$ cat config.mk
export PLATFORM = asap7
export DESIGN_NAME = instr_mem_loader
export DESIGN_NICKNAME = d
export VERILOG_FILES = /design/src/rtl/instr_mem_loader.sv
export SDC_FILE = /design/constraint.sdc
export NUM_CORES = 1
export LEC_CHECK = 0
export ABC_CLOCK_PERIOD_IN_PS = 300
export BUFFER_PORTS_ARGS = -buffer_cell BUFx2_ASAP7_75t_R
export CAP_MARGIN = 10
export CORE_ASPECT_RATIO = 0.9
export CORE_MARGIN = 2
export CORE_UTILIZATION = 34
export CORNER = TC
export DETAILED_ROUTE_END_ITERATION = 7
export HOLD_SLACK_MARGIN = 8.0
export PLACE_DENSITY = 0.61
export SETUP_SLACK_MARGIN = 50.0
export SYNTH_ARGS = -nofsm -noshare
export SYNTH_HDL_FRONTEND = slang
export SYNTH_SLANG_ARGS = --single-unit
$ cat constraint.sdc
# times in ps, capacitances in fF
create_clock -name clk -period 300 [get_ports clk]
set_clock_uncertainty 5 [all_clocks]
set_input_delay 30 -clock clk [delete_from_list [all_inputs] [get_ports clk]]
set_output_delay 30 -clock clk [all_outputs]
set_load 3 [all_outputs]
$ cat src/rtl/instr_mem_loader.sv
// Streams bytes from a source into 32-bit instruction words (MSB-first) and
// writes DEPTH consecutive words to instruction memory per start pulse.
module instr_mem_loader #(
  parameter int unsigned DEPTH = 16,
  parameter int unsigned CNT_W = 5
) (
  input  logic             clk,
  input  logic             rst_n,
  input  logic             start,
  input  logic             byte_valid,
  input  logic [7:0]       byte_data,
  output logic             byte_ready,
  output logic             wr_en,
  output logic [31:0]      wr_addr,
  output logic [31:0]      wr_data,
  output logic             busy,
  output logic             done,
  output logic [CNT_W-1:0] word_count
);

  localparam int unsigned IDX_W = (DEPTH > 1) ? $clog2(DEPTH) : 1;

  typedef enum logic [1:0] {IDLE, LOAD, WRITE, DONE} state_t;

  state_t           state;
  logic [1:0]       byte_cnt;
  logic [IDX_W-1:0] word_idx;
  // First three bytes of the word in flight; the fourth is merged on the write.
  logic [23:0]      word_sr;

  // Session FSM; every output is a register updated alongside the state.
  always_ff @(posedge clk or negedge rst_n) begin
    if (!rst_n) begin
      state      <= IDLE;
      byte_cnt   <= 2'd0;
      word_idx   <= '0;
      word_sr    <= 24'd0;
      byte_ready <= 1'b0;
      wr_en      <= 1'b0;
      wr_addr    <= 32'd0;
      wr_data    <= 32'd0;
      busy       <= 1'b0;
      done       <= 1'b0;
      word_count <= '0;
    end else begin
      wr_en <= 1'b0;
      case (state)
        IDLE, DONE: begin
          if (start) begin
            state      <= LOAD;
            byte_ready <= 1'b1;
            busy       <= 1'b1;
            done       <= 1'b0;
            byte_cnt   <= 2'd0;
            word_idx   <= '0;
            word_count <= '0;
          end
        end
        LOAD: begin
          if (byte_valid) begin
            if (byte_cnt == 2'd3) begin
              state      <= WRITE;
              byte_ready <= 1'b0;
              wr_en      <= 1'b1;
              wr_addr    <= 32'(word_idx);
              wr_data    <= {word_sr, byte_data};
              byte_cnt   <= 2'd0;
            end else begin
              word_sr  <= {word_sr[15:0], byte_data};
              byte_cnt <= byte_cnt + 2'd1;
            end
          end
        end
        WRITE: begin
          word_count <= word_count + CNT_W'(1);
          if (word_idx == IDX_W'(DEPTH - 1)) begin
            state <= DONE;
            busy  <= 1'b0;
            done  <= 1'b1;
          end else begin
            state      <= LOAD;
            word_idx   <= word_idx + IDX_W'(1);
            byte_ready <= 1'b1;
          end
        end
        default: state <= IDLE;
      endcase
    end
  end

endmodule

==> results of run 1 <==
cell usage after synthesis:
library cell	n
AOI21x1	17
INVx8	2
OA21x2	34
OAI21x1	5
AND3x1	5
AO32x1	2
DFFASRHQNx1	77
TIELOx1	1
MAJx2	3
AO21x2	6
OR3x1	3
AND4x1	1
AO21x1	14
BUFx2	33
INVx1	53
AND2x2	26
OAI22x1	1
OR5x1	1
OR2x2	2
BUFx6f	4
BUFx3	1
NAND2x1	35
NOR2x1	11
XNOR2x2	3
OR4x1	3
BUFx12f	5
TIEHIx1	1
OA211x2	2
OR4x2	1
flip-flops by register name (all words and copies together), names as in the netlist:
name        cells
word_sr        24
word_count      5
wr_en           1
wr_addr         4
state           2
busy            1
byte_cnt        2
byte_ready      1
done            1
wr_data        32
word_idx        4
power by group through the flow:
stage | clock network (mW) | logic, mW | registers (mW)
floorplan | 0 | 0.521 | 0.587
global placement | 0 | 0.636 | 0.597
detailed placement | 0 | 0.642 | 0.599
CTS | 0.211 | 0.676 | 0.586
global route | 0.221 | 0.710 | 0.594
finish | 0.206 | 0.671 | 0.585
per-layer routing:
metal | track usage, % | vias up | wire, um | share of wire [%]
M1 | - | 1306 | - | -
M2 | 10.06 | 1843 | 416 | 40
M5 | 2.159 | 0 | 61 | 5.8
M4 | 1.853 | 66 | 73 | 7.0
M3 | 9.272 | 156 | 492 | 47
M7 | 0 | - | 0 | 0
M6 | 0 | 0 | 0 | 0
logic make-up (layout without fill, tap and decap cells):
family,Yosys count,in the layout
AOI/OAI and AO/OA,81,81
xor gates and xnor gates,3,3
adders and majority gates,3,3
buffers and inverters,98,170
DFF,77,77
other,2,105
and+or+nand+nor,88,88
what timing repair did:
item	in CTS	in global routing
setup endpoints to repair	36	38
pin swaps	2	5
gates resized for setup	4	7
setup buffers	6	2
endpoints found under the hold margin	49	3
hold buffers	20	3
cloned	2	0
cell type report:
class                           instances  area, um2  share of cell area, %
Tie cell                              105      4.593                  6.851
Inverter                               55      2.610                  3.893
Sequential cell                        77      29.19                  43.54
Tap cell                               86      2.508                  3.741
Multi-Input combinational cell        175      17.60                  26.25
Clock buffer                           11      1.298                  1.936
Timing Repair inverter                  1    0.08748                 0.1305
Clock inverter                          5     0.5103                 0.7612
Timing Repair Buffer                   98      8.646                  12.90
stage by stage:
step                      hold WS, ps  power [mW]
final                           11.82       1.462
after global routing            8.418       1.524
after CTS                       10.26       1.474
after detailed placement        51.18       1.241
after global placement          50.79       1.234
after floorplan                 3.837       1.108
worst paths after layout:
path | depth (start not counted) | end | from | slack [ps]
max | 6 | wr_data[23] | state[1] | 45
min | 4 | wr_data[1] | rst_n | 12
max reg2reg | 6 | wr_data[23] | state[1] | 45
min reg2reg | 1 | done | done | 51
max in group asynchronous | 4 | word_idx[3] | rst_n | 223
min in group clk | 4 | wr_data[6] | byte_data[6] | 13
worst max-delay path, delay by kind of cell (launching register included):
kind,cells,cell delay (ps)
buf+inv,4,77
compound gates,1,23
simple gates,1,64
flops,1,62
==> results.sh, run 1 <==
export IMPL_fin_cells=613
export IMPL_cpMostUsedCell="INVx8"
export IMPL_path_clk_slew_ps=26
export IMPL_worst_slack_ps=44.53
export IMPL_cts_num_sinks=77
export IMPL_p_int_mw=0.9050
export IMPL_final_common_cell="BUFx2"
export IMPL_crit_fanout=17
export IMPL_synth_comb_area_leader="compound AO/OA/AOI/OAI gates"
export IMPL_ys_seq_area_share_pct=54.61
export IMPL_fmax_ghz=3.914
export IMPL_setup_viol=0
export IMPL_fin_area_um2=67.04
export IMPL_p_comb_share_pct=45.9
export IMPL_htreeDepth=3
export IMPL_finalCriticalPeriod_ps=255.5
export IMPL_dpl_hpwl_um=752.3
export IMPL_endpoint_kind="flip-flop"
export IMPL_max_slew_margin_pct=59.20
export IMPL_initial_core_util_pct=35.08
export IMPL_dpl_cell_count=564
export IMPL_crit_slowest_cell="OR5x2"
export IMPL_seq_power_share_pct=40.0
export IMPL_area_growth_pct=25.42
export IMPL_yosysTopAreaCellShare_pct=54.61
export IMPL_cp_arrival_ps=299
export IMPL_yosysWarnings=1
export IMPL_nets=534
export IMPL_grt_pass1_wl_mm=1.645
export IMPL_cts_tree="done"
export IMPL_wl_per_cell_um=1.703
export IMPL_power_switching_share_pct=38.12
export IMPL_synthXorXnorAreaFrac_pct=0.9002
export IMPL_grtUsageTotal_pct=4.757
export IMPL_row_count=43
export IMPL_criticalPathCategory="flip-flop to flip-flop"
export IMPL_tightest_slew_ps=130.5
export IMPL_most_common_layout_cells="BUFx2, DFFASRHQNx1, TIEHIx1, INVx1, NAND2x1"
export IMPL_first_pass_iters=2
export IMPL_leakage_nw=49.20
export IMPL_pin_count=85
export IMPL_die_w_um=17.22
export IMPL_yosys_area_share_simple_pct=14.62
export IMPL_synth_cell_types=29
export IMPL_max_cap_viol_count=0
export IMPL_drc_errors=0
export IMPL_cp_slowest_stage_delay_ps=64
export IMPL_n_antenna_cell=0
export IMPL_wirelength_mm=1.044
export IMPL_fin_tns_setup_ps=0
export IMPL_globalplace_congestion=0.5198
export IMPL_p_sw_mw=0.5574
export IMPL_rsz0062_at_grt="yes"
export IMPL_synth_compound_area_share_pct=15.88
export IMPL_dp_slack_ps=27.05
export IMPL_fill_cells=804
export IMPL_crit_required_ps=343
export IMPL_vias=3371
export IMPL_drtIter0Drc=57
export IMPL_detail_route_vias_per_cell=5.499
export IMPL_power_density_nw_per_um2=21810
export IMPL_fp_dieH_um=15.89
export IMPL_p_clk_share_pct=14.1
export IMPL_path_cells="BUFx6f -> INVx8 -> OR5x2 -> INVx8 -> BUFx24 -> OA21x2"
export IMPL_run_status="completed"
export IMPL_clock_root_buffer="BUFx4"
export IMPL_worstHoldPathType="primary input to async pin"
export IMPL_ir_drop_uv=6719
export IMPL_first_global_vias=3191
export IMPL_clk_latency_ps=65
export IMPL_fin_crit_sh_pct=85.16
export IMPL_syn_inst=352
export IMPL_finalHoldViolations=0
export IMPL_grt_overflow=0
export IMPL_yosys_area_share_adder_pct=0.7365
export IMPL_ctsLongestPathBuffers=2
export IMPL_grt_start_max_net_pins=50
export IMPL_core_um2=152.3
export IMPL_syn_area_per_cell_um2=0.1518
export IMPL_portBuffers=56
export IMPL_dpl_cell_area_um2=61.62
export IMPL_drtAntennaViolNets=0
export IMPL_synthTopCellsByArea="DFFASRHQNx1, OA21x2, NAND2x1, BUFx2, INVx1"
export IMPL_syn_area_um2=53.45
export IMPL_slew_violations=0
export IMPL_post_route_cells_drive_above_1_share_pct=37.00
export IMPL_dieArea_um2=273.6
export IMPL_setup_worst_path_start_class="flip-flop"
export IMPL_ys_ff_latch=77
export IMPL_final_util_pct=44.00
export IMPL_yosys_area_top_type="DFFASRHQNx1"
export IMPL_numCtsBuffers=9
Note: power is estimated with default switching activity, not from simulation.
==> run 2, diff against run 1 <==
PLACE_DENSITY = 0.55   (was 0.61)
==> results.sh, run 2 (synthesis results as in run 1) <==
export IMPL_setup_viol=0
export IMPL_top_register="wr_data"
export IMPL_reg_top3="wr_data: 32 flops, word_sr: 24 flops, word_count: 5 flops"
export IMPL_min_to="word_sr[4]"
export IMPL_drtAntennaViolNets=0
export IMPL_drtIter0Drc=107
export IMPL_dpl_hpwl_um=752.7
export IMPL_numCtsBuffers=9
export IMPL_first_pass_iters=4
export IMPL_fin_area_um2=67.42
export IMPL_power_density_nw_per_um2=21860
export IMPL_fp_dieH_um=15.89
export IMPL_clk_latency_ps=63
export IMPL_dpl_cell_area_um2=61.47
export IMPL_crit_required_ps=339
export IMPL_wirelength_mm=1.073
export IMPL_r2r_end="word_idx[2]"
export IMPL_dieArea_um2=273.6
export IMPL_pin_count=85
export IMPL_wl_per_cell_um=1.742
export IMPL_fin_tns_setup_ps=0
export IMPL_globalplace_congestion=0.5246
export IMPL_cp_startpoint="state[1]"
export IMPL_first_global_vias=3198
export IMPL_largest_register_ffs=32
export IMPL_most_common_layout_cells="BUFx2, DFFASRHQNx1, TIEHIx1, INVx1"
export IMPL_initial_core_util_pct=35.08
export IMPL_finalCriticalPeriod_ps=266.3
export IMPL_grt_pass1_wl_mm=1.682
export IMPL_criticalPathCategory="flip-flop to flip-flop"
export IMPL_p_comb_share_pct=45.9
export IMPL_vias=3439
export IMPL_max_cap_viol_count=0
export IMPL_rsz0062_at_grt="yes"
export IMPL_final_common_cell="BUFx2"
export IMPL_nets=537
export IMPL_grtUsageTotal_pct=4.790
export IMPL_r2r_start="state[1]"
export IMPL_core_um2=152.3
export IMPL_area_growth_pct=26.13
export IMPL_path_clk_slew_ps=24
export IMPL_cts_tree="done"
export IMPL_ir_drop_uv=6441
export IMPL_htreeDepth=3
export IMPL_leakage_nw=50.29
export IMPL_max_slew_margin_pct=58.47
export IMPL_slew_violations=0
export IMPL_portBuffers=56
export IMPL_min_path_cells=4
export IMPL_tightest_slew_ps=132.9
export IMPL_worstHoldPathType="primary input to flip-flop"
export IMPL_die_w_um=17.22
export IMPL_fmax_ghz=3.755
export IMPL_p_int_mw=0.9229
export IMPL_hp_start="byte_data[4]"
export IMPL_power_switching_share_pct=37.36
export IMPL_ctsLongestPathBuffers=2
export IMPL_row_count=43
export IMPL_clock_root_buffer="BUFx4"
export IMPL_p_sw_mw=0.5505
export IMPL_setup_worst_path_start_class="flip-flop"
export IMPL_post_route_cells_drive_above_1_share_pct=37.55
export IMPL_n_antenna_cell=0
export IMPL_cts_num_sinks=77
export IMPL_grt_overflow=0
export IMPL_drc_errors=0
export IMPL_finalHoldViolations=0
export IMPL_crit_fanout=9
export IMPL_endpoint_kind="flip-flop"
export IMPL_cp_arrival_ps=305
export IMPL_detail_route_vias_per_cell=5.583
export IMPL_grt_start_max_net_pins=49
export IMPL_reg2reg_depth=4
export IMPL_rrSetupSlack_ps=34
export IMPL_p_clk_share_pct=14.0
export IMPL_seq_power_share_pct=40.1
export IMPL_fin_crit_sh_pct=88.76
export IMPL_run_status="completed"
[run 2: cell types whose count changed in the layout (fill, tap and decap cells not counted), sizes merged]
cell	delta
BUF	+3
[run 2: how the worst max path moves through the flow]
stage	endpoint	slack, ps	depth (start not counted)
global placement	wr_data[16]	27	5
CTS	wr_data[20]	32	6
global route	wr_data[22]	30	6
finish	word_idx[2]	34	4
floorplan	wr_addr[3]	44	8
detailed placement	wr_data[29]	24	5
[run 2: metal layers]
metal | track usage (%) | wire length [um] | up-vias
M2 | 10.64 | 438 | 1912
M3 | 8.838 | 502 | 153
M6 | 0 | 0 | 0
M5 | 1.964 | 49 | 0
M7 | 0 | 0 | -
M1 | - | - | 1312
M4 | 2.122 | 83 | 62
[run 2: cell type report]
type | instances | area, um2
clock buffer | 14 | 1.648
timing repair inverter | 4 | 0.5249
sequential | 77 | 29.19
multi-input combinational | 175 | 17.36
fill | 835 | 84.93
timing repair buffer | 98 | 8.821
tap | 86 | 2.508
clock inverter | 2 | 0.1604
inverter | 55 | 2.610
tie | 105 | 4.593
[run 2: what timing repair did]
item | 4_1_cts | 5_1_grt
setup buffers | 7 | 2
cloned | 2 | 3
setup endpoints to repair | 61 | 65
resized for setup | 8 | 19
hold buffers | 21 | 0
pin swaps | 1 | 1
hold endpoints to repair | 50 | 0
[run 2: worst max-delay path, stage by stage (launching register included)]
cell and delay (ps):
DFFASRHQNx1 84, BUFx3 39, OR4x2 60, OA211x2 44
OAI21x1 13
[run 2: power by group through the flow]
stage               registers [mW]  clock network (mW)  logic (mW)
floorplan                    0.587                   0       0.521
global placement             0.601                   0       0.631
detailed placement           0.602                   0       0.635
CTS                          0.592               0.211       0.661
global route                 0.601               0.219       0.718
finish                       0.590               0.206       0.677
[run 2: stage by stage]
| step | worst slack (ps) | hold slack [ps] | cells | power (mW) | utilization (%) |
|---|---|---|---|---|---|
| after floorplan | 44.27 | 3.837 | 455 | 1.108 | - |
| after global placement | 26.88 | 50.79 | 565 | 1.232 | 40.35 |
| after detailed placement | 23.73 | 51.16 | 565 | 1.237 | 40.35 |
| after CTS | 31.74 | 11.68 | 611 | 1.464 | 43.24 |
| after global routing | 29.88 | 10.74 | 616 | 1.538 | 44.25 |
| final | 33.71 | 14.45 | 616 | 1.473 | 44.25 |
